This run uses the ASAP7 PDK with modified .lib files. The gates' delay, capacitance and power values were changed, so the results differ from those of the original ASAP7. The other PDK files (.lef, .gds, wire RC) are unchanged.

[config.mk]
export PLATFORM = asap7
export DESIGN_NAME = xmem_part_lookup
export DESIGN_NICKNAME = d
export VERILOG_FILES = /design/src/rtl/xmem_param_pkg.sv /design/src/rtl/xmem_part_lookup_ch.sv /design/src/rtl/xmem_part_lookup.sv
export SDC_FILE = /design/constraint.sdc
export NUM_CORES = 1
export LEC_CHECK = 0
export ABC_AREA = 1
export BC_NLDM_LIB_FILES = /design/modified/asap7sc7p5t_AO_RVT_FF_nldm_211120.lib /design/modified/asap7sc7p5t_INVBUF_RVT_FF_nldm_220122.lib /design/modified/asap7sc7p5t_OA_RVT_FF_nldm_211120.lib /design/modified/asap7sc7p5t_SIMPLE_RVT_FF_nldm_211120.lib /design/modified/asap7sc7p5t_SEQ_RVT_FF_nldm_220123.lib
export BUFFER_PORTS_ARGS = -buffer_cell BUFx4_ASAP7_75t_R
export CAP_MARGIN = 10
export CORE_MARGIN = 1
export CORE_UTILIZATION = 60
export CORNER = BC
export DETAILED_ROUTE_END_ITERATION = 8
export PLACE_DENSITY = 0.79
export SLEW_MARGIN = 10
export SYNTH_ARGS = -nofsm -noshare
export SYNTH_HDL_FRONTEND = slang
export SYNTH_SLANG_ARGS = --single-unit
[constraint.sdc]
# times in ps, capacitances in fF
create_clock -name clk -period 1130 [get_ports clk]
set_clock_uncertainty 15 [all_clocks]
set_input_delay 113 -clock clk [delete_from_list [all_inputs] [get_ports clk]]
set_output_delay 113 -clock clk [all_outputs]
set_load 5 [all_outputs]
[src/rtl/xmem_param_pkg.sv]
// rtl/xmem_param_pkg.sv - shared address-map parameters, table type and lookup response type
//
// Purpose: widths and sizes shared by the partition lookup block and its
// channel pipeline, plus the packed rangeStart table type and a helper that
// returns the exclusive end address of a partition.
package xmem_param_pkg;

  localparam int XMEM_AW            = 16;
  localparam int MAX_PARTITION      = 8;
  localparam int LOG2_MAX_PARTITION = 3;
  // Width able to hold 0..MAX_PARTITION (partition count and table index).
  localparam int PN_W               = LOG2_MAX_PARTITION + 1;

  typedef logic [MAX_PARTITION:0][XMEM_AW-1:0] range_tbl_t;

  typedef struct packed {
    logic [LOG2_MAX_PARTITION-1:0] partIdx;
    logic [XMEM_AW-1:0]            offset;
    logic                          miss;
  } part_rsp_t;

  // Partition p covers [tbl[p], tbl[p+1]); callers only pass p < MAX_PARTITION.
  function automatic logic [XMEM_AW-1:0] getRangeEnd(input range_tbl_t tbl,
                                                     input logic [PN_W-1:0] p);
    return tbl[p + PN_W'(1)];
  endfunction

endpackage

[src/rtl/xmem_part_lookup_ch.sv]
// rtl/xmem_part_lookup_ch.sv - one channel of the partition lookup pipeline
//
// Purpose: stage 1 registers the address and the per-partition "below end"
// compare vector; the response stage priority-encodes that vector and
// subtracts the partition base. PIPE_OUT=1 registers the response stage.
// Ports:
//   clk, rst      clock, asynchronous active-high reset
//   cfg_busy      a configuration write is pending; new requests are held off
//   range_start   shared rangeStart table (read only)
//   part_num      number of programmed partitions
//   req_valid/req_adr/req_ready   request handshake
//   rsp_valid/rsp_ready/rsp       response handshake and payload
//   empty         no lookup in flight in this channel
module xmem_part_lookup_ch
  import xmem_param_pkg::*;
#(
  parameter int PIPE_OUT = 1
) (
  input  logic               clk,
  input  logic               rst,
  input  logic               cfg_busy,
  input  range_tbl_t         range_start,
  input  logic [PN_W-1:0]    part_num,
  input  logic               req_valid,
  input  logic [XMEM_AW-1:0] req_adr,
  output logic               req_ready,
  output logic               rsp_valid,
  input  logic               rsp_ready,
  output part_rsp_t          rsp,
  output logic               empty
);

  logic                     s1_valid;
  logic [XMEM_AW-1:0]       s1_adr;
  logic [MAX_PARTITION-1:0] s1_hit;
  logic                     s1_below;
  logic [MAX_PARTITION-1:0] hit_next;
  logic                     s1_drain;
  logic                     s1_open;
  part_rsp_t                s1_rsp;

  // hit[p]: partition p is programmed and the address lies below its end.
  always_comb begin
    hit_next = '0;
    for (int p = 0; p < MAX_PARTITION; p++) begin
      hit_next[p] = (PN_W'(p) < part_num) &&
                    (req_adr < getRangeEnd(range_start, PN_W'(p)));
    end
  end

  assign s1_open   = !s1_valid || s1_drain;
  assign req_ready = !rst && !cfg_busy && s1_open;

  always_ff @(posedge clk or posedge rst) begin
    if (rst) begin
      s1_valid <= 1'b0;
      s1_adr   <= '0;
      s1_hit   <= '0;
      s1_below <= 1'b0;
    end else if (s1_open) begin
      s1_valid <= req_valid && req_ready;
      if (req_valid && req_ready) begin
        s1_adr   <= req_adr;
        s1_hit   <= hit_next;
        s1_below <= (req_adr < range_start[0]);
      end
    end
  end

  // The table cannot change while this stage is occupied (config waits for
  // all channels to empty), so reading the base here is consistent with
  // the compare captured in stage 1.
  always_comb begin
    s1_rsp = '0;
    if (s1_valid) begin
      if (s1_below || (s1_hit == '0)) begin
        s1_rsp.miss = 1'b1;
      end else begin
        // Descending scan so the lowest matching partition wins.
        for (int p = MAX_PARTITION - 1; p >= 0; p--) begin
          if (s1_hit[p]) begin
            s1_rsp.partIdx = LOG2_MAX_PARTITION'(p);
            s1_rsp.offset  = s1_adr - range_start[p];
          end
        end
      end
    end
  end

  if (PIPE_OUT != 0) begin : g_reg
    logic      r_valid;
    part_rsp_t r_rsp;

    assign s1_drain = !r_valid || rsp_ready;

    always_ff @(posedge clk or posedge rst) begin
      if (rst) begin
        r_valid <= 1'b0;
        r_rsp   <= '0;
      end else if (!r_valid || rsp_ready) begin
        r_valid <= s1_valid;
        r_rsp   <= s1_rsp;
      end
    end

    assign rsp_valid = r_valid;
    assign rsp       = r_rsp;
    assign empty     = !s1_valid && !r_valid;
  end else begin : g_comb
    assign s1_drain  = rsp_ready;
    assign rsp_valid = s1_valid;
    assign rsp       = s1_rsp;
    assign empty     = !s1_valid;
  end

endmodule

[src/rtl/xmem_part_lookup.sv]
// rtl/xmem_part_lookup.sv - multi-channel global-address to partition lookup
//
// Purpose: holds the rangeStart table and partition count, and runs NUM_CH
// independent lookup pipelines against the shared table. Config writes are
// accepted only once every channel has drained.
// Ports:
//   clk, rst                     clock, asynchronous active-high reset
//   cfg_we/cfg_num_we            write table entry / partition count
//   cfg_idx, cfg_data            entry index and value (count in low bits)
//   cfg_ready                    config write taken on this edge
//   req_valid/req_adr/req_ready  per-channel request handshake
//   rsp_valid/rsp_ready          per-channel response handshake
//   rsp_partIdx/rsp_offset/rsp_miss  per-channel lookup result
module xmem_part_lookup
  import xmem_param_pkg::*;
#(
  parameter int NUM_CH   = 2,
  parameter int PIPE_OUT = 1
) (
  input  logic                               clk,
  input  logic                               rst,
  input  logic                               cfg_we,
  input  logic                               cfg_num_we,
  input  logic [LOG2_MAX_PARTITION:0]        cfg_idx,
  input  logic [XMEM_AW-1:0]                 cfg_data,
  output logic                               cfg_ready,
  input  logic [NUM_CH-1:0]                  req_valid,
  input  logic [NUM_CH*XMEM_AW-1:0]          req_adr,
  output logic [NUM_CH-1:0]                  req_ready,
  output logic [NUM_CH-1:0]                  rsp_valid,
  input  logic [NUM_CH-1:0]                  rsp_ready,
  output logic [NUM_CH*LOG2_MAX_PARTITION-1:0] rsp_partIdx,
  output logic [NUM_CH*XMEM_AW-1:0]          rsp_offset,
  output logic [NUM_CH-1:0]                  rsp_miss
);

  range_tbl_t        range_start;
  logic [PN_W-1:0]   part_num;
  logic [PN_W-1:0]   num_sat;
  logic              cfg_busy;
  logic [NUM_CH-1:0] ch_empty;

  assign cfg_busy  = cfg_we | cfg_num_we;
  assign cfg_ready = !rst && cfg_busy && (&ch_empty);
  assign num_sat   = (cfg_data[PN_W-1:0] > PN_W'(MAX_PARTITION)) ?
                     PN_W'(MAX_PARTITION) : cfg_data[PN_W-1:0];

  always_ff @(posedge clk or posedge rst) begin
    if (rst) begin
      range_start <= '0;
      part_num    <= '0;
    end else if (cfg_ready) begin
      // Out-of-range indices complete the handshake but leave the table alone.
      if (cfg_we && (cfg_idx <= PN_W'(MAX_PARTITION))) begin
        range_start[cfg_idx] <= cfg_data;
      end
      if (cfg_num_we) begin
        part_num <= num_sat;
      end
    end
  end

  for (genvar c = 0; c < NUM_CH; c++) begin : g_ch
    part_rsp_t ch_rsp;

    xmem_part_lookup_ch #(
      .PIPE_OUT (PIPE_OUT)
    ) u_ch (
      .clk         (clk),
      .rst         (rst),
      .cfg_busy    (cfg_busy),
      .range_start (range_start),
      .part_num    (part_num),
      .req_valid   (req_valid[c]),
      .req_adr     (req_adr[c*XMEM_AW +: XMEM_AW]),
      .req_ready   (req_ready[c]),
      .rsp_valid   (rsp_valid[c]),
      .rsp_ready   (rsp_ready[c]),
      .rsp         (ch_rsp),
      .empty       (ch_empty[c])
    );

    assign rsp_partIdx[c*LOG2_MAX_PARTITION +: LOG2_MAX_PARTITION] = ch_rsp.partIdx;
    assign rsp_offset[c*XMEM_AW +: XMEM_AW] = ch_rsp.offset;
    assign rsp_miss[c] = ch_rsp.miss;
  end

endmodule

[asap7_excerpts/config.mk]
# Some lines of asap7/config.mk
# The design's config.mk overrides what is set with ?=.
export DONT_USE_CELLS          = *x1p*_ASAP7* *xp*_ASAP7*
export DONT_USE_CELLS          += SDF* ICG*
export IO_PLACER_H             ?= M4
export IO_PLACER_V             ?= M5
export PLACE_DENSITY ?= 0.60
export MIN_ROUTING_LAYER       ?= M2
export MIN_CLK_ROUTING_LAYER   ?= M4
export MAX_ROUTING_LAYER       ?= M7
[asap7_excerpts/tech.lef]
# Some lines of asap7/lef/asap7_tech_1x_201209.lef
LAYER M1
  TYPE ROUTING ;
  DIRECTION VERTICAL ;
  PITCH 0.036 ;
  WIDTH 0.018 ;
END M1
LAYER M2
  TYPE ROUTING ;
  DIRECTION HORIZONTAL ;
  WIDTH 0.018 ;
  PITCH 0.045 0.036 ;
END M2
LAYER M3
  TYPE ROUTING ;
  DIRECTION VERTICAL ;
  PITCH 0.036 ;
  WIDTH 0.018 ;
END M3
LAYER M4
  TYPE ROUTING ;
  DIRECTION HORIZONTAL ;
  PITCH 0.048 ;
  WIDTH 0.024 ;
END M4
LAYER M5
  TYPE ROUTING ;
  DIRECTION VERTICAL ;
  PITCH 0.048 ;
  WIDTH 0.024 ;
END M5
LAYER M6
  TYPE ROUTING ;
  DIRECTION HORIZONTAL ;
  PITCH 0.064 ;
  WIDTH 0.032 ;
END M6
LAYER M7
  TYPE ROUTING ;
  DIRECTION VERTICAL ;
  PITCH 0.064 ;
  WIDTH 0.032 ;
  TYPE ROUTING ;
  DIRECTION VERTICAL ;
END M7
# Some lines of asap7/lef/asap7sc7p5t_28_R_1x_220121a.lef
SITE asap7sc7p5t
  CLASS CORE ;
  SIZE 0.054 BY 0.270 ;
END asap7sc7p5t
[asap7_excerpts/setRC.tcl]
# Some lines of asap7/setRC.tcl
# kohm/um and fF/um, for estimates until the routed wires are extracted.
set_layer_rc -layer M2 -resistance 4.62311E-02 -capacitance 1.84542E-01
set_layer_rc -layer M3 -resistance 3.63251E-02 -capacitance 1.53955E-01
set_layer_rc -layer M4 -resistance 2.03083E-02 -capacitance 1.89434E-01
set_layer_rc -layer M5 -resistance 1.93005E-02 -capacitance 1.71593E-01
set_layer_rc -layer M6 -resistance 1.18619E-02 -capacitance 1.76146E-01
set_layer_rc -layer M7 -resistance 1.25311E-02 -capacitance 1.47030E-01
set_wire_rc -signal -resistance 3.23151E-02 -capacitance 1.73323E-01
set_wire_rc -clock -resistance 5.13971E-02 -capacitance 1.44549E-01
[asap7_excerpts/modified/cells.lib]
/* modified .lib (not the original values) */
/* Excerpt of the modified library that the flow read. Cells: for some kinds of gate, the type with
   the most instances after synthesis of the first run. Some cells of the worst setup path after
   layout of the first run are included. Delay tables are given for some arcs of that path, cut to
   the rows and columns near its slews and loads. Further tables are examples, with their first few
   index points only. All files have the units and conditions of the first. Everything else is left
   out. */
/* /design/modified/asap7sc7p5t_AO_RVT_FF_nldm_211120.lib (modified) */
library (asap7sc7p5t_AO_RVT_FF_nldm_211120) {
  delay_model : table_lookup;
  capacitive_load_unit (1,ff);
  leakage_power_unit : "1pW";
  time_unit : "1ps";
  voltage_unit : "1V";
  nom_voltage : 0.77;
  lu_table_template (delay_template_7x7_x1) {
    variable_1 : input_net_transition;
    variable_2 : total_output_net_capacitance;
  }
  cell (AO21x1_ASAP7_75t_R) {
    area : 0.08748;
    leakage_power () {
      value : 43.468;
    }
    pin (Y) {
      direction : output;
      function : "(A1 * A2) + (B)";
      timing () {
        related_pin : "A1";
        timing_sense : positive_unate;
        timing_type : combinational;
        cell_rise (delay_template_7x7_x1) {
          index_1 ("5, 10, 20");
          index_2 ("0.72, 1.44, 2.88");
          values ( \
            "13.413, 15.8874, 20.3195", \
            "14.3681, 16.8465, 21.2727", \
            "15.9493, 18.4731, 22.9464" \
          );
        }
      }
    }
    pin (A1) {
      direction : input;
      capacitance : 0.496006;
    }
    pin (A2) {
      direction : input;
      capacitance : 0.507338;
    }
    pin (B) {
      direction : input;
      capacitance : 0.50757;
    }
  }
}
/* /design/modified/asap7sc7p5t_INVBUF_RVT_FF_nldm_220122.lib (modified) */
library (asap7sc7p5t_INVBUF_RVT_FF_nldm_211120) {
  lu_table_template (delay_template_7x7_x1) {
    variable_1 : input_net_transition;
    variable_2 : total_output_net_capacitance;
  }
  power_lut_template (power_template_7x7_x1) {
    variable_1 : input_transition_time;
    variable_2 : total_output_net_capacitance;
  }
  cell (BUFx2_ASAP7_75t_R) {
    area : 0.0729;
    leakage_power () {
      value : 49.5778;
    }
    pin (Y) {
      direction : output;
      function : "A";
    }
    pin (A) {
      direction : input;
      capacitance : 0.663598;
    }
  }
  cell (BUFx4_ASAP7_75t_R) {
    area : 0.10206;
    pin (Y) {
      direction : output;
      function : "A";
      timing () {
        related_pin : "A";
        timing_sense : positive_unate;
        timing_type : combinational;
        cell_fall (delay_template_7x7_x1) {
          index_1 ("10, 20");
          index_2 ("2.88, 5.76");
          values ( \
            "23.9299, 26.986", \
            "27.9884, 31.0266" \
          );
        }
      }
    }
    pin (A) {
      direction : input;
      capacitance : 0.669261;
    }
  }
  cell (INVx1_ASAP7_75t_R) {
    area : 0.04374;
    leakage_power () {
      value : 14.025;
    }
    pin (Y) {
      direction : output;
      function : "!A";
      timing () {
        related_pin : "A";
        timing_sense : negative_unate;
        timing_type : combinational;
        cell_fall (delay_template_7x7_x1) {
          index_1 ("40, 80, 160, 320");
          index_2 ("2.88, 5.76, 11.52");
          values ( \
            "20.3768, 29.7024, 44.5885", \
            "26.1829, 38.8333, 57.8081", \
            "33.4226, 49.9696, 75.6879", \
            "41.6917, 64.2917, 98.7029" \
          );
        }
      }
      internal_power () {
        related_pin : "A";
        rise_power (power_template_7x7_x1) {
          index_1 ("5, 10");
          index_2 ("0.72, 1.44, 2.88");
          values ( \
            "0.231049, 0.237959, 0.243629", \
            "0.22246, 0.226619, 0.230828" \
          );
        }
      }
    }
    pin (A) {
      direction : input;
      capacitance : 0.622182;
    }
  }
}
/* /design/modified/asap7sc7p5t_OA_RVT_FF_nldm_211120.lib (modified) */
library (asap7sc7p5t_OA_RVT_FF_nldm_211120) {
  lu_table_template (delay_template_7x7_x1) {
    variable_1 : input_net_transition;
    variable_2 : total_output_net_capacitance;
  }
  cell (OA21x2_ASAP7_75t_R) {
    area : 0.10206;
    pin (Y) {
      direction : output;
      function : "(A1 * B) + (A2 * B)";
      timing () {
        related_pin : "A2";
        timing_sense : positive_unate;
        timing_type : combinational;
        cell_fall (delay_template_7x7_x1) {
          index_1 ("20, 40, 80");
          index_2 ("1.44, 2.88");
          values ( \
            "25.5454, 28.4803", \
            "31.174, 34.2312", \
            "39.2992, 42.5081" \
          );
        }
      }
    }
    pin (A1) {
      direction : input;
      capacitance : 0.636908;
    }
    pin (A2) {
      direction : input;
      capacitance : 0.667945;
    }
    pin (B) {
      direction : input;
      capacitance : 0.655411;
    }
  }
  cell (OAI21x1_ASAP7_75t_R) {
    area : 0.11664;
    leakage_power () {
      value : 45.7873;
    }
    pin (Y) {
      direction : output;
      function : "(!A1 * !A2) + (!B)";
    }
    pin (A1) {
      direction : input;
      capacitance : 1.27639;
    }
    pin (A2) {
      direction : input;
      capacitance : 1.11129;
    }
    pin (B) {
      direction : input;
      capacitance : 1.42026;
    }
  }
}
/* /design/modified/asap7sc7p5t_SIMPLE_RVT_FF_nldm_211120.lib (modified) */
library (asap7sc7p5t_SIMPLE_RVT_FF_nldm_250407) {
  lu_table_template (delay_template_7x7) {
    variable_1 : input_net_transition;
    variable_2 : total_output_net_capacitance;
  }
  power_lut_template (power_template_7x7) {
    variable_1 : input_transition_time;
    variable_2 : total_output_net_capacitance;
  }
  cell (AND2x2_ASAP7_75t_R) {
    area : 0.08748;
    cell_leakage_power : 60.3171;
    leakage_power () {
      value : 60.3171;
    }
    pin (Y) {
      direction : output;
      function : "(A * B)";
      timing () {
        related_pin : "A";
        timing_sense : positive_unate;
        timing_type : combinational;
        cell_rise (delay_template_7x7) {
          index_1 ("5, 10");
          index_2 ("1.44, 2.88, 5.76");
          values ( \
            "16.1258, 18.887, 23.6501", \
            "17.2021, 19.9607, 24.7176" \
          );
        }
      }
    }
    pin (A) {
      direction : input;
      capacitance : 0.656011;
    }
    pin (B) {
      direction : input;
      capacitance : 0.669333;
    }
  }
  cell (MAJx2_ASAP7_75t_R) {
    area : 0.13122;
    cell_leakage_power : 68.8392;
    leakage_power () {
      value : 68.8392;
    }
    pin (Y) {
      direction : output;
      function : "(A * B) + (A * C) + (B * C)";
      timing () {
        related_pin : "A";
        timing_sense : positive_unate;
        timing_type : combinational;
        cell_rise (delay_template_7x7) {
          index_1 ("5, 10");
          index_2 ("1.44, 2.88, 5.76");
          values ( \
            "15.7411, 18.1764, 22.3426", \
            "17.1091, 19.5407, 23.6967" \
          );
        }
      }
    }
    pin (A) {
      direction : input;
      capacitance : 0.627085;
    }
    pin (B) {
      direction : input;
      capacitance : 1.18816;
    }
    pin (C) {
      direction : input;
      capacitance : 1.02321;
    }
  }
  cell (NAND2x1_ASAP7_75t_R) {
    area : 0.08748;
    cell_leakage_power : 36.5114;
    leakage_power () {
      value : 36.5114;
    }
    pin (Y) {
      direction : output;
      function : "(!A) + (!B)";
      timing () {
        related_pin : "A";
        timing_sense : negative_unate;
        timing_type : combinational;
        cell_rise (delay_template_7x7) {
          index_1 ("5, 10");
          index_2 ("0.72, 1.44, 2.88");
          values ( \
            "5.50601, 6.92761, 9.691", \
            "6.66973, 8.09982, 10.882" \
          );
        }
      }
      internal_power () {
        related_pin : "B";
        rise_power (power_template_7x7) {
          index_1 ("5, 10");
          index_2 ("0.72, 1.44");
          values ( \
            "0.264172, 0.288825", \
            "0.24094, 0.26233" \
          );
        }
      }
    }
    pin (A) {
      direction : input;
      capacitance : 0.863184;
    }
    pin (B) {
      direction : input;
      capacitance : 0.86444;
    }
  }
  cell (NOR2x1_ASAP7_75t_R) {
    area : 0.08748;
    cell_leakage_power : 23.3952;
    leakage_power () {
      value : 23.3952;
    }
    pin (Y) {
      direction : output;
      function : "(!A * !B)";
      timing () {
        related_pin : "A";
        timing_sense : negative_unate;
        timing_type : combinational;
        cell_rise (delay_template_7x7) {
          index_1 ("20, 40");
          index_2 ("5.76, 11.52, 23.04, 46.08");
          values ( \
            "24.6418, 40.0141, 70.623, 131.784", \
            "29.3561, 45.0114, 75.7123, 136.938" \
          );
        }
      }
    }
    pin (A) {
      direction : input;
      capacitance : 1.05676;
    }
    pin (B) {
      direction : input;
      capacitance : 1.07106;
    }
  }
  cell (OR2x2_ASAP7_75t_R) {
    area : 0.08748;
    cell_leakage_power : 84.3712;
    leakage_power () {
      value : 84.3712;
    }
    pin (Y) {
      direction : output;
      function : "(A) + (B)";
      timing () {
        related_pin : "A";
        timing_sense : positive_unate;
        timing_type : combinational;
        cell_rise (delay_template_7x7) {
          index_1 ("5, 10");
          index_2 ("1.44, 2.88, 5.76");
          values ( \
            "11.1413, 12.9784, 16.2171", \
            "12.3586, 14.191, 17.4357" \
          );
        }
      }
    }
    pin (A) {
      direction : input;
      capacitance : 0.591343;
    }
    pin (B) {
      direction : input;
      capacitance : 0.589203;
    }
  }
  cell (TIEHIx1_ASAP7_75t_R) {
    area : 0.04374;
    cell_leakage_power : 0.631338;
    leakage_power () {
      value : 0.631338;
    }
    pin (H) {
      direction : output;
      function : "1";
    }
  }
  cell (XNOR2x2_ASAP7_75t_R) {
    area : 0.16038;
    cell_leakage_power : 135.841;
    leakage_power () {
      value : 135.841;
    }
    pin (Y) {
      direction : output;
      function : "(A * B) + (!A * !B)";
      timing () {
        related_pin : "A";
        timing_sense : non_unate;
        timing_type : combinational;
        cell_rise (delay_template_7x7) {
          index_1 ("5, 10");
          index_2 ("1.44, 2.88");
          values ( \
            "20.3206, 22.5426", \
            "21.4529, 23.6802" \
          );
        }
      }
    }
    pin (A) {
      direction : input;
      capacitance : 0.833325;
    }
    pin (B) {
      direction : input;
      capacitance : 0.781042;
    }
  }
}
/* /design/modified/asap7sc7p5t_SEQ_RVT_FF_nldm_220123.lib (modified) */
library (asap7sc7p5t_SEQ_RVT_FF_nldm_220123) {
  lu_table_template (delay_template_7x7) {
    variable_1 : input_net_transition;
    variable_2 : total_output_net_capacitance;
  }
  power_lut_template (passive_power_template_7x1) {
    variable_1 : input_transition_time;
  }
  cell (DFFASRHQNx1_ASAP7_75t_R) {
    area : 0.37908;
    leakage_power () {
      value : 158.257;
    }
    pin (QN) {
      direction : output;
      function : "IQN";
      timing () {
        related_pin : "CLK";
        timing_sense : non_unate;
        timing_type : rising_edge;
        cell_fall (delay_template_7x7) {
          index_1 ("10, 20");
          index_2 ("1.44, 2.88, 5.76");
          values ( \
            "33.5823, 38.6356, 46.3399", \
            "35.8191, 40.8793, 48.584" \
          );
        }
      }
    }
    pin (CLK) {
      direction : input;
      capacitance : 0.49812;
      internal_power () {
        when : "(!D * !RESETN * !SETN * !QN)";
        rise_power (passive_power_template_7x1) {
          index_1 ("5, 10, 20");
          values ( \
            "0.270945, 0.267025, 0.263227" \
          );
        }
      }
    }
    pin (D) {
      direction : input;
      capacitance : 0.617195;
    }
    pin (RESETN) {
      direction : input;
      capacitance : 0.79488;
    }
    pin (SETN) {
      direction : input;
      capacitance : 1.15282;
    }
    ff (IQN,IQNN) {
      clear : "!SETN";
      clocked_on : "CLK";
      next_state : "!D";
      preset : "!RESETN";
    }
  }
}
(results with the modified .lib)
After elaboration in Yosys (flattened, before gate mapping)
Cells that the tools add are included.
{ "totals": {"wordCells": 145, "reg_bits": 242, "output_inout_bits": 45, "input_bits": 60} }
{ "classes": {"add_sub_neg": 16, "order_cmp": 30, "reduce_logical": 46, "n_bitwise": 1, "mux": 26} }
{ "op_table": {"columns": ["op", "count"], "rows": [
  ["19-bit 2-to-1 mux", 18],
  ["16-bit < comparator", 18],
  ["16-bit subtractor", 16],
  ["144-bit bitwise mux", 1],
  ["16-bit demux with 4-bit select", 1],
  ["20-bit 2-to-1 mux", 2],
  ["1-bit logical AND", 27],
  ["8-bit zero test", 2],
  ["3-bit by 4-bit < comparator with 1-bit output (first input constant)", 4],
  ["16-bit 2-to-1 mux", 1],
  ["2-bit AND reduction", 5],
  ["1-bit by 4-bit < comparator with 1-bit output (first input constant)", 2],
  ["2-bit by 4-bit < comparator with 1-bit output (first input constant)", 2],
  ["1-bit zero test", 6],
  ["1-bit logical OR", 6],
  ["4-bit by 5-bit < comparator with 1-bit output (second input constant)", 1],
  ["4-bit by 1-bit >= comparator with 1-bit output (second input constant)", 1],
  ["4-bit greater-than comparator (second input constant)", 1],
  ["4-bit <= comparator (second input constant)", 1],
  ["4-bit 2-to-1 mux", 1],
  ["1-bit 2-to-1 mux", 2],
  ["1-bit bitwise OR", 1]
]} }

Logic depth before layout (Yosys ltp)
Gate-level depths: netlist of the first run.
{ "depth": {"word_depth": 11, "ltp_mapped": 27, "mapped_depth_nobuf": 26} }

By module
A second synthesis of the first run with hierarchy kept.
{ "hier_totals": {"hier_cells": 5061, "area_unflattened_um2": 540.728} }
{ "by_module_without_submodules": {"columns": ["module", "n_inst", "seq_area_each_um2", "cells_each", "area_each_um2"], "rows": [
  ["xmem_part_lookup_ch", 2, 17.817, 2118, 213.247],
  ["xmem_part_lookup", 1, 56.104, 825, 114.234]
]} }

Worst setup path before layout of the first run
No wires, ideal clock.
{ "synth_path": {"kind": "input-to-reg", "from": "input port rst", "to": "register range_start[115] (netlist bit)", "t_required_ps": 1101.7, "setup_time_ps": 13.3, "arrival_ps": 868.2, "setup_slack_ps": 233.5, "n_path_buf": 1, "path_stages": 8, "cell_sequence": "INVx1 > AND4x2 > OA211x2 > NAND2x2 > NOR2x2 > NAND2x2 > BUFx6f > OAI21x1"} }
{ "synth_via": {"elab_chain_len": 4} }
{ "synth_lines": {"columns": ["item", "line", "source"], "rows": [
  ["start, declared", "xmem_part_lookup.sv:21", "input logic rst,"],
  ["1-bit zero test", "xmem_part_lookup.sv:44", "assign cfg_ready = !rst && cfg_busy && (&ch_empty);"],
  ["1-bit logical AND (2 in series)", "xmem_part_lookup.sv:44", null],
  ["net cfg_ready", "xmem_part_lookup.sv:26", "output logic cfg_ready,"],
  ["2-bit AND reduction (no line)", null, null],
  ["end signal, assigned by index", "xmem_part_lookup.sv:55", "range_start[cfg_idx] <= cfg_data;"],
  ["end, declared", "xmem_part_lookup.sv:37", "range_tbl_t range_start;"]
]} }
The timed path passes the listed nets, and every way through them passes these cells.
A chain may end at the register's enable or synchronous reset.

Worst setup path after layout of the first run
{ "layout_path": {"from": "register g_ch[1].u_ch.g_reg.r_valid", "to": "output port req_ready[1]"} }
{ "layout_via": {"elab_chain_len": 4} }
{ "layout_lines": {"columns": ["item", "line", "source"], "rows": [
  ["start, declared", "xmem_part_lookup_ch.sv:91", "logic r_valid;"],
  ["start signal, assigned", "xmem_part_lookup_ch.sv:101", "r_valid <= s1_valid;"],
  ["1-bit zero test", "xmem_part_lookup_ch.sv:94", "assign s1_drain = !r_valid || rsp_ready;"],
  ["1-bit logical OR", "xmem_part_lookup_ch.sv:94", null],
  ["1-bit logical OR", "xmem_part_lookup_ch.sv:51", "assign s1_open = !s1_valid || s1_drain;"],
  ["1-bit logical AND", "xmem_part_lookup_ch.sv:52", "assign req_ready = !rst && !cfg_busy && s1_open;"],
  ["end, declared", "xmem_part_lookup.sv:29", "output logic [NUM_CH-1:0] req_ready,"]
]} }
No other way between the ends.

The excerpt's cells in the synthesized netlist of the first run
{ "synth_cell_usage": {"columns": ["cell", "count", "total_area_um2"], "rows": [
  ["NAND2x1", 1534, 134.194],
  ["INVx1", 697, 30.487],
  ["AO21x1", 282, 24.669],
  ["OAI21x1", 247, 28.810],
  ["DFFASRHQNx1", 242, 91.737],
  ["NOR2x1", 203, 17.758],
  ["XNOR2x2", 127, 20.368],
  ["MAJx2", 115, 15.090],
  ["BUFx2", 94, 6.853],
  ["OA21x2", 89, 9.083],
  ["AND2x2", 77, 6.736],
  ["OR2x2", 30, 2.624],
  ["BUFx4", 6, 0.612],
  ["TIEHIx1", 1, 0.044],
  ["types not in the excerpt (36)", 942, 128.537],
  ["all cells", 4686, 517.605]
]} }

Worst setup path after layout of the first run, arc by arc
Extracted parasitics: loads include the wires, and delays are computed at the effective capacitance, not at the whole load.
{ "layout_launch": {"kind": "reg-to-output", "launch_clock_arrival_ps": 86.2} }
{ "layout_arcs": {"columns": ["cell", "pins", "edge_in_out", "input_wire_delay_ps", "input_slew_ps", "fanout", "load_cap_fF", "arc_delay_ps"], "rows": [
  ["DFFASRHQNx1", "CLK->QN", "rise->fall", 0.0, 18.6, 3, 4.94, 45.7],
  ["NOR2x1", "A->Y", "fall->rise", 0.3, 31.3, 20, 19.51, 60.6],
  ["INVx1", "A->Y", "rise->fall", 1.1, 129.4, 5, 6.66, 49.0],
  ["OA21x2", "A2->Y", "fall->fall", 1.1, 67.0, 3, 2.32, 38.5],
  ["BUFx4", "A->Y", "fall->fall", 0.2, 14.5, 1, 5.20, 28.0]
]} }
{ "layout_capture": {"arrival_ps": 311.2, "t_required_ps": 1002.0, "setup_slack_ps": 690.8} }

(results with the modified .lib)
==> results of run 1 <==
## cell type report
cell class	count	share of cell area
multi-input cells	3524	0.698
clock inverters	7	0.00390
inverters	737	0.0613
clock buffers	20	0.0102
repair buffers	111	0.0218
well taps	271	0.0147
tie cells	242	0.0197
flip-flops and latches	242	0.171
## worst max-delay path: stages, from the launching register on
cell	delay, ps
DFFASRHQNx1	46
NOR2x1	61
INVx1	49
OA21x2	39
BUFx4	28
## layout by cell type (no fill, tap or decap), types with 89 or more instances in the layout
master / count
AO21x1: 282
AO22x1: 124
AOI21x1: 110
BUFx4: 104
DFFASRHQNx1: 242
INVx1: 696
MAJx2: 115
NAND2x1: 1534
NAND3x1: 202
NOR2x1: 203
OA21x2: 89
OAI21x1: 247
TIEHIx1: 242
XNOR2x2: 127
XOR2x2: 125
## power groups by stage
stage	sequential, mW	combinational, mW	clock, mW
6_report	0.345	1.71	0.261
5_1_grt	0.346	1.76	0.268
4_1_cts	0.342	1.69	0.258
3_5_place_dp	0.346	1.68	0
3_3_place_gp	0.346	1.67	0
2_1_floorplan	0.267	1.56	0
## flip-flops by register name, summed over array words and instances, names as in the netlist
register,cells
g_ch.u_ch.rsp,40
g_ch.u_ch.rsp_valid,2
g_ch.u_ch.s1_adr,32
g_ch.u_ch.s1_below,2
g_ch.u_ch.s1_hit,16
g_ch.u_ch.s1_valid,2
part_num,4
range_start,144
## routing by layer
layer,vias to the layer above,share of wire
M7,-,0.0012
M6,4,0.00013
M1,14900,-
M3,3969,0.50
M2,22700,0.31
M5,8,0.046
M4,452,0.14
## logic make-up after synthesis
family,after synthesis
other cells,1
xor+xnor,265
compound gates,936
simple gates,2178
fa+ha+maj,145
buf+inv,919
flops,242
## worst max path at each step
| stage | end | startpoint | depth (start not counted) |
|---|---|---|---|
| after floorplan | range_start[115] | rst | 8 |
| after global placement | g_ch[1].u_ch.s1_hit[0] | rsp_ready[1] | 9 |
| after detailed placement | req_ready[1] | rsp_ready[1] | 5 |
| after CTS | req_ready[1] | g_ch[1].u_ch.rsp_valid | 4 |
| after global routing | req_ready[1] | g_ch[1].u_ch.rsp_valid | 4 |
| final | req_ready[1] | g_ch[1].u_ch.rsp_valid | 4 |
==> impl_metrics.prom, run 1 <==
# TYPE chip_impl_metric gauge
chip_impl_metric{name="synth.yosys.seq_area_share",unit=""} 0.177
chip_impl_metric{name="critical_path.max_fanout",unit=""} 20
chip_impl_metric{name="worst-slew-pin-transition",unit="ps"} 198
chip_impl_metric{name="instances_no_fill",unit=""} 5154
chip_impl_metric{name="synth-seq-cells",unit=""} 242
chip_impl_metric{name="design.portCount",unit=""} 105
chip_impl_metric{name="nNetsFinal",unit=""} 4964
chip_impl_metric{name="drv.max_cap_violation_count",unit=""} 0
chip_impl_info{name="startpoint_type",value="flip-flop"} 1
chip_impl_metric{name="sequential_cell_area",unit="um2"} 91.7
chip_impl_metric{name="post_synth_and_or_nand_nor_area_fraction",unit=""} 0.402
chip_impl_metric{name="grt_first_pass_wirelength",unit="mm"} 22.0
chip_impl_metric{name="num-fill-cells",unit=""} 4875
chip_impl_metric{name="gp_congestion",unit=""} 0.675
chip_impl_metric{name="power.static_leakage",unit="nW"} 197
chip_impl_metric{name="net_sw_frac",unit=""} 0.510
chip_impl_metric{name="ff2ff_setup_slack",unit="ps"} 719
chip_impl_metric{name="report.final.setup_viol",unit=""} 0
chip_impl_metric{name="multi_input_gate_area",unit="um2"} 375
chip_impl_info{name="timing.hold.worst.class",value="reg -> reg"} 1
chip_impl_metric{name="yosys.area.top_type_share",unit=""} 0.259
chip_impl_metric{name="grt.total_usage",unit=""} 0.183
chip_impl_metric{name="die_w",unit="um"} 31.4
chip_impl_metric{name="power_density_relative_to_cell_area",unit="nW/um2"} 4320
chip_impl_info{name="grt-busiest-layer",value="M2"} 1
chip_impl_metric{name="route.detailed.wl_per_inst",unit="um"} 3.02
chip_impl_metric{name="timing.hold.worst_path_depth",unit=""} 1
chip_impl_metric{name="placement.cell_area",unit="um2"} 530
chip_impl_info{name="holdPathEnd",value="g_ch[0].u_ch.rsp[3]"} 1
chip_impl_metric{name="hold-worst-slack",unit="ps"} 21.0
chip_impl_metric{name="synth_cell_type_count",unit=""} 50
chip_impl_metric{name="min_period",unit="ps"} 439
chip_impl_info{name="synth.most_common_cell",value="NAND2x1"} 1
chip_impl_metric{name="wl_m2",unit="mm"} 4.78
chip_impl_metric{name="synth_warnings",unit=""} 1
chip_impl_metric{name="timing.critical_path.arrival",unit="ps"} 311
chip_impl_metric{name="first_pass_iters",unit=""} 4
chip_impl_info{name="synthFlopType",value="DFFASRHQNx1"} 1
chip_impl_metric{name="overflow",unit=""} 0
chip_impl_metric{name="netlist_instances",unit=""} 4686
chip_impl_metric{name="postSynth.asyncResetShare",unit=""} 1.00
chip_impl_info{name="ctsRootBufferMaster",value="BUFx8"} 1
chip_impl_info{name="holdCritStartpoint",value="g_ch[0].u_ch.rsp[3]"} 1
chip_impl_metric{name="synthXorXnorAreaFrac",unit=""} 0.0825
chip_impl_metric{name="postLayoutCoreUtil",unit=""} 0.629
chip_impl_metric{name="finalWorstSetupSlack",unit="ps"} 691
chip_impl_metric{name="number_of_levels_the_h_tree_was_split_into",unit=""} 1
chip_impl_metric{name="cts_hold_repair.buffers",unit=""} 0
chip_impl_metric{name="post-route-drc-count",unit=""} 0
chip_impl_metric{name="synth_compound_area_frac",unit=""} 0.200
chip_impl_metric{name="power_report.internal_total",unit="mW"} 1.14
chip_impl_metric{name="die-area",unit="um2"} 984
chip_impl_metric{name="preCtsSetupSlack",unit="ps"} 699
chip_impl_metric{name="use_m4",unit=""} 0.0376
chip_impl_metric{name="post_cts.repair.setup_buffers",unit=""} 0
chip_impl_info{name="worstSetupPathType",value="reg -> out"} 1
chip_impl_metric{name="critical_path_rt",unit="ps"} 1002
chip_impl_info{name="outcome",value="complete, no violations"} 1
chip_impl_metric{name="wl_m4",unit="mm"} 2.25
chip_impl_metric{name="cts-root-to-sink-buffers",unit=""} 3
chip_impl_info{name="critical_path_sink_type",value="primary output"} 1
chip_impl_metric{name="final_min_period_over_clock_period",unit=""} 0.389
chip_impl_metric{name="dpl.cell_count",unit=""} 5127
chip_impl_metric{name="final.setup.tns",unit="ps"} 0
chip_impl_metric{name="sum_of_internal_switching_and_leakage_power",unit="mW"} 2.32
chip_impl_metric{name="groute.layer.m3.usage",unit=""} 0.389
chip_impl_metric{name="drt_iter0_markers",unit=""} 936
chip_impl_metric{name="dpl.hpwl",unit="mm"} 12.6
chip_impl_metric{name="fmax",unit="MHz"} 2280
chip_impl_metric{name="antenna_violating_nets_post_route",unit=""} 0
chip_impl_metric{name="reg2reg_depth",unit=""} 9
chip_impl_info{name="r2r-start",value="g_ch[0].u_ch.s1_hit[6]"} 1
chip_impl_metric{name="grt_pass1_vias",unit=""} 35500
chip_impl_metric{name="report.final.slew_viol_count",unit=""} 0
chip_impl_metric{name="netSwitchingPower",unit="mW"} 1.18
chip_impl_metric{name="synth_adder_area_share",unit=""} 0.0410
chip_impl_metric{name="p_comb_frac",unit=""} 0.739
chip_impl_metric{name="tritoncts_buffers",unit=""} 16
chip_impl_metric{name="synth_area",unit="um2"} 518
chip_impl_metric{name="clock_latency",unit="ps"} 87
chip_impl_info{name="synth_area_leaders",value="NAND2x1 26%, DFFASRHQNx1 18%, NAND3x1 6.3%"} 1
chip_impl_metric{name="grt.m2_usage",unit=""} 0.405
chip_impl_metric{name="postLayoutCellArea",unit="um2"} 538
chip_impl_metric{name="floorplan.rows",unit=""} 108
chip_impl_metric{name="clk_transition_reported_paths",unit="ps"} 19
chip_impl_metric{name="clock_sink_count",unit=""} 242
chip_impl_info{name="timing.rr.end",value="g_ch[0].u_ch.rsp[1]"} 1
chip_impl_metric{name="num_vias",unit=""} 42000
chip_impl_info{name="combinational_family_with_the_most_area_after_synthesis",value="simple AND/OR/NAND/NOR gates"} 1
chip_impl_metric{name="routed_wl",unit="mm"} 15.6
chip_impl_metric{name="power.ir.vdd_worst",unit="mV"} 1.59
chip_impl_metric{name="pin_count_of_the_biggest_net_entering_global_routing",unit=""} 96
chip_impl_info{name="grt_setup_unrepaired",value="no"} 1
chip_impl_metric{name="relSlewSlack",unit=""} 0.381
chip_impl_info{name="synth_top_cells_by_count",value="1534 x NAND2x1, 697 x INVx1, 282 x AO21x1"} 1
chip_impl_metric{name="die_h",unit="um"} 31.4
chip_impl_metric{name="report.final.hold_viol_count",unit=""} 0
chip_impl_metric{name="seqPwrFrac",unit=""} 0.149
chip_impl_metric{name="cts_resized",unit=""} 0
chip_impl_metric{name="antennaDiodeCount",unit=""} 0
chip_impl_info{name="yosysTopAreaCell",value="NAND2x1"} 1
chip_impl_metric{name="area_delta_synth_final",unit="%"} 3.92
chip_impl_metric{name="initial_core_util",unit=""} 0.605
chip_impl_metric{name="clock_power_share",unit=""} 0.113
chip_impl_metric{name="m3_length",unit="mm"} 7.82
chip_impl_metric{name="share_of_layout_cells_above_drive_strength_1",unit=""} 0.165
chip_impl_metric{name="avgViaCountPerCell",unit=""} 8.14
chip_impl_metric{name="synthesis.area_per_instance",unit="um2"} 0.110
chip_impl_metric{name="portBuffers",unit=""} 104
chip_impl_metric{name="fp.coreArea",unit="um2"} 855
chip_impl_info{name="tritoncts",value="done"} 1
(Power assumes the default switching activity.)
==> inputs of run 2 (changes only) <==
Clock period 1130 ps to 435 ps, I/O delays scaled along.
(results with the modified .lib)
==> impl_metrics.prom, run 2 (synthesized netlist as in run 1, its figures left out) <==
# TYPE chip_impl_metric gauge
chip_impl_info{name="outcome",value="complete, no violations"} 1
chip_impl_metric{name="critical_path.n_buffers_inverters",unit=""} 3
chip_impl_metric{name="die_w",unit="um"} 31.4
chip_impl_metric{name="number_of_levels_the_h_tree_was_split_into",unit=""} 1
chip_impl_info{name="commonest_non_fill_non_tap_cells_in_the_layout",value="1534 x NAND2x1, 697 x INVx1, 282 x AO21x1, 247 x OAI21x1"} 1
chip_impl_info{name="layout.cells.most_common",value="NAND2x1"} 1
chip_impl_metric{name="relSlewSlack",unit=""} 0.335
chip_impl_info{name="worstSetupPathType",value="reg -> reg"} 1
chip_impl_metric{name="preCtsSetupSlack",unit="ps"} 76.7
chip_impl_metric{name="wl_m2",unit="mm"} 4.79
chip_impl_metric{name="fmax",unit="MHz"} 2740
chip_impl_info{name="critPathSlowestCell",value="DFFASRHQNx1"} 1
chip_impl_info{name="startpoint_type",value="flip-flop"} 1
chip_impl_metric{name="routed_wl",unit="mm"} 15.6
chip_impl_metric{name="instances_no_fill",unit=""} 5241
chip_impl_metric{name="antenna_violating_nets_post_route",unit=""} 0
chip_impl_metric{name="post-route-drc-count",unit=""} 0
chip_impl_metric{name="postLayoutCellArea",unit="um2"} 544
chip_impl_metric{name="wl_m4",unit="mm"} 2.29
chip_impl_metric{name="finalWorstSetupSlack",unit="ps"} 69.7
chip_impl_metric{name="grt_first_pass_wirelength",unit="mm"} 22.0
chip_impl_metric{name="power.static_leakage",unit="nW"} 200
chip_impl_metric{name="gp_congestion",unit=""} 0.665
chip_impl_info{name="critical_path.most_common_cell",value="NAND2x1"} 1
chip_impl_info{name="tritoncts",value="done"} 1
chip_impl_metric{name="hold-worst-slack",unit="ps"} 3.36
chip_impl_metric{name="tritoncts_buffers",unit=""} 16
chip_impl_info{name="crit_chain",value="INVx1 > NOR2x1 > AO21x1 > AOI22x1 > INVx1 > FAx1 > INVx1 > AO21x1 > AO21x1 > NAND2x1 > NAND2x1 > AOI21x1 > NAND3x1 > NAND2x1 > XOR2x2 > OA21x2 > NAND2x1 > NAND2x2"} 1
chip_impl_metric{name="m3_length",unit="mm"} 7.78
chip_impl_metric{name="critical_path.max_fanout",unit=""} 12
chip_impl_metric{name="drv.max_cap_violation_count",unit=""} 0
chip_impl_metric{name="critical_path_rt",unit="ps"} 494
chip_impl_metric{name="clock_sink_count",unit=""} 242
chip_impl_metric{name="final_min_period_over_clock_period",unit=""} 0.840
chip_impl_metric{name="area_delta_synth_final",unit="%"} 5.08
chip_impl_metric{name="cts_resized",unit=""} 0
chip_impl_metric{name="grt_pass1_vias",unit=""} 35800
chip_impl_metric{name="drt_iter0_markers",unit=""} 934
chip_impl_metric{name="report.final.setup_viol",unit=""} 0
chip_impl_info{name="grt_setup_unrepaired",value="no"} 1
chip_impl_metric{name="die_h",unit="um"} 31.4
chip_impl_metric{name="dpl.cell_count",unit=""} 5152
chip_impl_metric{name="first_pass_iters",unit=""} 4
chip_impl_metric{name="min_period",unit="ps"} 365
chip_impl_metric{name="antennaDiodeCount",unit=""} 0
chip_impl_metric{name="initial_core_util",unit=""} 0.605
chip_impl_metric{name="clk_transition_reported_paths",unit="ps"} 19
chip_impl_metric{name="dpl.hpwl",unit="mm"} 12.6
chip_impl_metric{name="nNetsFinal",unit=""} 5051
chip_impl_metric{name="portBuffers",unit=""} 104
chip_impl_metric{name="crit_path_max_incr_delay",unit="ps"} 58
chip_impl_metric{name="report.final.slew_viol_count",unit=""} 0
chip_impl_info{name="worst_path_dominant_cell_family",value="compound AO/OA/AOI/OAI gates"} 1
chip_impl_metric{name="report.final.hold_viol_count",unit=""} 0
chip_impl_metric{name="avgViaCountPerCell",unit=""} 8.04
chip_impl_metric{name="fp.coreArea",unit="um2"} 855
chip_impl_info{name="timing.hold.worst.class",value="in -> reg"} 1
chip_impl_metric{name="floorplan.rows",unit=""} 108
chip_impl_metric{name="route.detailed.wl_per_inst",unit="um"} 2.97
chip_impl_metric{name="pin_count_of_the_biggest_net_entering_global_routing",unit=""} 101
chip_impl_metric{name="power.ir.vdd_worst",unit="mV"} 4.56
chip_impl_metric{name="die-area",unit="um2"} 984
chip_impl_metric{name="share_of_layout_cells_above_drive_strength_1",unit=""} 0.179
chip_impl_metric{name="placement.cell_area",unit="um2"} 532
chip_impl_info{name="registers.top_by_ff_count",value="range_start"} 1
chip_impl_metric{name="clock_latency",unit="ps"} 88
chip_impl_info{name="critical_path_sink_type",value="flip-flop"} 1
chip_impl_metric{name="final.setup.tns",unit="ps"} 0
chip_impl_metric{name="timing.critical_path.arrival",unit="ps"} 424
chip_impl_metric{name="largest_reg_flops",unit=""} 144
chip_impl_info{name="ctsRootBufferMaster",value="BUFx8"} 1
chip_impl_metric{name="power_density_relative_to_cell_area",unit="nW/um2"} 11000
chip_impl_metric{name="ff2ff_setup_slack",unit="ps"} 70
chip_impl_metric{name="worst-slew-pin-transition",unit="ps"} 213
chip_impl_metric{name="overflow",unit=""} 0
chip_impl_metric{name="num_vias",unit=""} 42100
chip_impl_metric{name="cts-root-to-sink-buffers",unit=""} 3
chip_impl_metric{name="design.portCount",unit=""} 105
chip_impl_metric{name="grt.total_usage",unit=""} 0.183
-- run 2: cell type report --
type / instances / area, um2
Inverter: 737 / 33.0
Tap cell: 271 / 7.90
Timing Repair Buffer: 198 / 18.1
Fill cell: 4861 / 311
Sequential cell: 242 / 91.7
Multi-Input combinational cell: 3524 / 375
Tie cell: 242 / 10.6
Clock buffer: 19 / 5.37
Clock inverter: 8 / 1.90
-- run 2: metal layers --
metal | vias up | part of all wire | track usage
M1 | 15000 | - | -
M2 | 22900 | 0.31 | 0.410
M3 | 3860 | 0.50 | 0.388
M4 | 373 | 0.15 | 0.0376
M5 | 6 | 0.043 | 0.0500
M6 | 0 | 0.00090 | 0.00125
M7 | - | 0 | 0.000224
-- run 2: path summary, 6_finish.rpt --
kind	from	endpoint	cells past startpoint
min	req_adr[10]	g_ch[0].u_ch.s1_hit[5]	7
max in group asynchronous	rst	range_start[23]	7
max reg2reg	g_ch[0].u_ch.s1_adr[0]	g_ch[0].u_ch.rsp[13]	18
min reg2reg	g_ch[0].u_ch.rsp[1]	g_ch[0].u_ch.rsp[1]	1
min in group asynchronous	rst	g_ch[1].u_ch.s1_below	5
max	g_ch[0].u_ch.s1_adr[0]	g_ch[0].u_ch.rsp[13]	18
-- run 2: stage by stage --
stage	util	power, mW
floorplan	-	4.75
global placement	0.622	5.22
detailed placement	0.622	5.26
CTS	0.636	5.93
global route	0.636	6.17
finish	0.636	6.01
-- run 2: repair_timing --
item	in CTS	in global routing
setup buffers	0	0
hold buffers	62	0
endpoints found under the hold margin	171	0
-- run 2: power by group --
group          total [mW]  internal [mW]  leakage, nW  switching, mW
clock network       0.663          0.293         3.36          0.371
logic                4.49           2.10          175           2.38
registers           0.858          0.553         21.0          0.305
total                6.01           2.95          200           3.06
-- run 2: tightest hold or removal path, delay by kind of cell --
| kind | cells | cell delay [ps] |
|---|---|---|
| buf+inv | 1 | 26 |
| fa+ha+maj | 1 | 18 |
| simple gates | 5 | 29 |
==> inputs of run 3 (changes only) <==
Settings changed: ABC_AREA 1 to 0, CORE_UTILIZATION 60 to 58, PLACE_DENSITY 0.79 to 0.8.
Clock period 435 ps to 300 ps, I/O delays scaled along.
(results with the modified .lib)
==> impl_metrics.prom, run 3 <==
# TYPE chip_impl_metric gauge
chip_impl_info{name="outcome",value="complete, but fails checks"} 1
chip_impl_info{name="violations",value="negative setup slack"} 1
chip_impl_metric{name="dpl.hpwl",unit="mm"} 10.3
chip_impl_metric{name="avgViaCountPerCell",unit=""} 8.38
chip_impl_info{name="setup.worst_path.start",value="g_ch[0].u_ch.s1_adr[0]"} 1
chip_impl_metric{name="synth_area",unit="um2"} 444
chip_impl_metric{name="postSynth.asyncResetShare",unit=""} 1.00
chip_impl_metric{name="antenna_violating_nets_post_route",unit=""} 0
chip_impl_metric{name="synth_warnings",unit=""} 1
chip_impl_metric{name="antennaDiodeCount",unit=""} 0
chip_impl_metric{name="share_of_layout_cells_above_drive_strength_1",unit=""} 0.567
chip_impl_metric{name="sum_of_internal_switching_and_leakage_power",unit="mW"} 9.88
chip_impl_metric{name="relSlewSlack",unit=""} 0.0479
chip_impl_metric{name="synth-seq-cells",unit=""} 242
chip_impl_metric{name="die_w",unit="um"} 29.7
chip_impl_metric{name="drv.max_cap_violation_count",unit=""} 0
chip_impl_metric{name="final_min_period_over_clock_period",unit=""} 1.41
chip_impl_metric{name="area_delta_synth_final",unit="%"} 18.0
chip_impl_metric{name="tritoncts_buffers",unit=""} 15
chip_impl_metric{name="multi_input_gate_area",unit="um2"} 318
chip_impl_metric{name="p_comb_frac",unit=""} 0.778
chip_impl_metric{name="die_h",unit="um"} 29.7
chip_impl_metric{name="initial_core_util",unit=""} 0.584
chip_impl_metric{name="synth.yosys.seq_area_share",unit=""} 0.207
chip_impl_metric{name="yosys.area.top_type_share",unit=""} 0.207
chip_impl_metric{name="power.ir.vdd_worst",unit="mV"} 6.65
chip_impl_metric{name="report.final.hold_viol_count",unit=""} 0
chip_impl_metric{name="routed_wl",unit="mm"} 13.3
chip_impl_metric{name="fp.coreArea",unit="um2"} 760
chip_impl_info{name="critical_path_sink_type",value="flip-flop"} 1
chip_impl_metric{name="design.portCount",unit=""} 105
chip_impl_metric{name="grt_first_pass_wirelength",unit="mm"} 19.2
chip_impl_metric{name="fmax",unit="MHz"} 2370
chip_impl_info{name="commonest_non_fill_non_tap_cells_in_the_layout",value="525 x BUFx3, 354 x NAND2x1, 314 x MAJx2, 307 x OA21x2, 297 x XNOR2x2"} 1
chip_impl_info{name="synth_area_leaders",value="DFFASRHQNx1 21%, XNOR2x2 11%, MAJx2 9.3%"} 1
chip_impl_info{name="startpoint_type",value="flip-flop"} 1
chip_impl_metric{name="clock_latency",unit="ps"} 84
chip_impl_metric{name="report.final.setup_viol",unit=""} 49
chip_impl_metric{name="pin_count_of_the_biggest_net_entering_global_routing",unit=""} 105
chip_impl_metric{name="cts-root-to-sink-buffers",unit=""} 3
chip_impl_metric{name="post-route-drc-count",unit=""} 0
chip_impl_metric{name="number_of_levels_the_h_tree_was_split_into",unit=""} 1
chip_impl_info{name="registers.top_by_ff_count",value="range_start"} 1
chip_impl_metric{name="num_vias",unit=""} 38000
chip_impl_metric{name="worst-slew-pin-transition",unit="ps"} 305
chip_impl_metric{name="netlist_instances",unit=""} 3476
chip_impl_info{name="layout.cells.most_common",value="BUFx3"} 1
chip_impl_info{name="grt_setup_unrepaired",value="yes"} 1
chip_impl_metric{name="critical_path.max_fanout",unit=""} 5
chip_impl_metric{name="synth_cell_type_count",unit=""} 45
chip_impl_metric{name="grt_pass1_vias",unit=""} 33300
chip_impl_info{name="timing.hold.worst.class",value="in -> async"} 1
chip_impl_metric{name="synthesis.area_per_instance",unit="um2"} 0.128
chip_impl_metric{name="min_period",unit="ps"} 422
chip_impl_metric{name="gp_congestion",unit=""} 0.649
chip_impl_metric{name="first_pass_iters",unit=""} 5
chip_impl_metric{name="final.setup.tns",unit="ps"} -3360
chip_impl_metric{name="netSwitchingPower",unit="mW"} 3.87
chip_impl_metric{name="floorplan.rows",unit=""} 102
chip_impl_info{name="synth_top_cells_by_count",value="359 x NAND2x1, 320 x BUFx2, 314 x MAJx2"} 1
chip_impl_info{name="synth.most_common_cell",value="NAND2x1"} 1
chip_impl_metric{name="finalWorstSetupSlack",unit="ps"} -122
chip_impl_metric{name="clock_sink_count",unit=""} 242
chip_impl_metric{name="route.detailed.wl_per_inst",unit="um"} 2.94
chip_impl_metric{name="sequential_cell_area",unit="um2"} 91.7
chip_impl_info{name="synthFlopType",value="DFFASRHQNx1"} 1
chip_impl_metric{name="critical_path_rt",unit="ps"} 353
chip_impl_metric{name="hold-worst-slack",unit="ps"} 1.13
chip_impl_metric{name="power_density_relative_to_cell_area",unit="nW/um2"} 18900
chip_impl_metric{name="timing.critical_path.arrival",unit="ps"} 476
chip_impl_metric{name="portBuffers",unit=""} 104
chip_impl_info{name="worstSetupPathType",value="reg -> reg"} 1
chip_impl_metric{name="drt_iter0_markers",unit=""} 1066
chip_impl_metric{name="overflow",unit=""} 0
chip_impl_metric{name="grt.total_usage",unit=""} 0.175
chip_impl_metric{name="report.final.slew_viol_count",unit=""} 0
chip_impl_metric{name="die-area",unit="um2"} 880
chip_impl_info{name="r2r-start",value="g_ch[0].u_ch.s1_adr[0]"} 1
chip_impl_metric{name="num-fill-cells",unit=""} 3904
chip_impl_metric{name="clock_power_share",unit=""} 0.089
chip_impl_metric{name="net_sw_frac",unit=""} 0.392
chip_impl_metric{name="nNetsFinal",unit=""} 4354
chip_impl_metric{name="largest_reg_flops",unit=""} 144
chip_impl_info{name="tritoncts",value="done"} 1
chip_impl_metric{name="postLayoutCoreUtil",unit=""} 0.689
chip_impl_metric{name="seqPwrFrac",unit=""} 0.134
chip_impl_metric{name="power.static_leakage",unit="nW"} 238
chip_impl_info{name="yosysTopAreaCell",value="DFFASRHQNx1"} 1
chip_impl_metric{name="clk_transition_reported_paths",unit="ps"} 19
chip_impl_metric{name="power_report.internal_total",unit="mW"} 6.01
chip_impl_info{name="ctsRootBufferMaster",value="BUFx8"} 1
run 3: cell families (layout without fill, tap and decap cells):
group,count (synthesis),in the layout,synth area share
AOI/OAI and AO/OA,1061,1061,0.281
and+or+nand+nor,815,815,0.164
buffers and inverters,563,1118,0.0786
xor gates and xnor gates,450,450,0.163
adders and majority gates,344,344,0.107
DFF,242,242,0.207
other,1,242,0.0000985
run 3: path summary, 6_finish.rpt:
path	endpoint	slack, ps	cells past startpoint
setup / recovery	g_ch[0].u_ch.rsp[16]	-122	15
hold reg to reg	g_ch[0].u_ch.rsp[0]	18	1
max in group asynchronous	range_start[98]	120	5
setup reg to reg	g_ch[0].u_ch.rsp[16]	-122	15
hold / removal	range_start[79]	1	4
min in group clk	g_ch[1].u_ch.s1_adr[0]	4	4
run 3: through the flow:
step                worst slack (ps)  std cells  area (um2)
global route                    -129       4528         524
CTS                             -122       4522         523
global placement                -117       4320         503
floorplan                       -136       3717         457
detailed placement              -119       4320         503
finish                          -122       4528         524
run 3: power groups by stage:
stage	combinational (mW)	sequential (mW)	clock, mW
2_1_floorplan	6.20	1.27	0
3_3_place_gp	7.38	1.33	0
3_5_place_dp	7.44	1.34	0
4_1_cts	7.58	1.31	0.865
5_1_grt	7.86	1.33	0.902
6_report	7.68	1.32	0.878
run 3: metal layers:
metal / track usage / wire [um] / vias to the layer above
M1: - / - / 13400
M2: 0.397 / 3800 / 20600
M3: 0.367 / 6550 / 3569
M4: 0.0496 / 2470 / 317
M5: 0.0392 / 478 / 18
M6: 0 / 14 / 2
M7: 0 / 0 / -
run 3: repair_timing:
item	CTS	global route
hold buffers	154	0
resized for setup	46	11
setup endpoints to repair	49	50
gates cloned	1	0
setup buffers	26	13
pin swaps	106	66
endpoints found under the hold margin	249	0
run 3: worst max-delay path: stages, from the launching register on:
cell and delay, ps:
DFFASRHQNx1 47, NAND2x1 9, FAx1 28, FAx1 25, OA22x2 28, AO221x1 29, OA211x2 37, OA22x2 23
AO221x2 32, MAJx2 22, MAJx2 21, MAJx2 20, MAJx2 19, XNOR2x1 14, AOI221x1 12, OA21x2 24
run 3: final cells by class:
class	instances	area share
Timing Repair Buffer	865	0.152
Tie cell	242	0.0202
Clock buffer	21	0.0102
Multi-Input combinational cell	2670	0.607
Sequential cell	242	0.175
Tap cell	256	0.0143
Inverter	228	0.0206
Clock inverter	4	0.000501
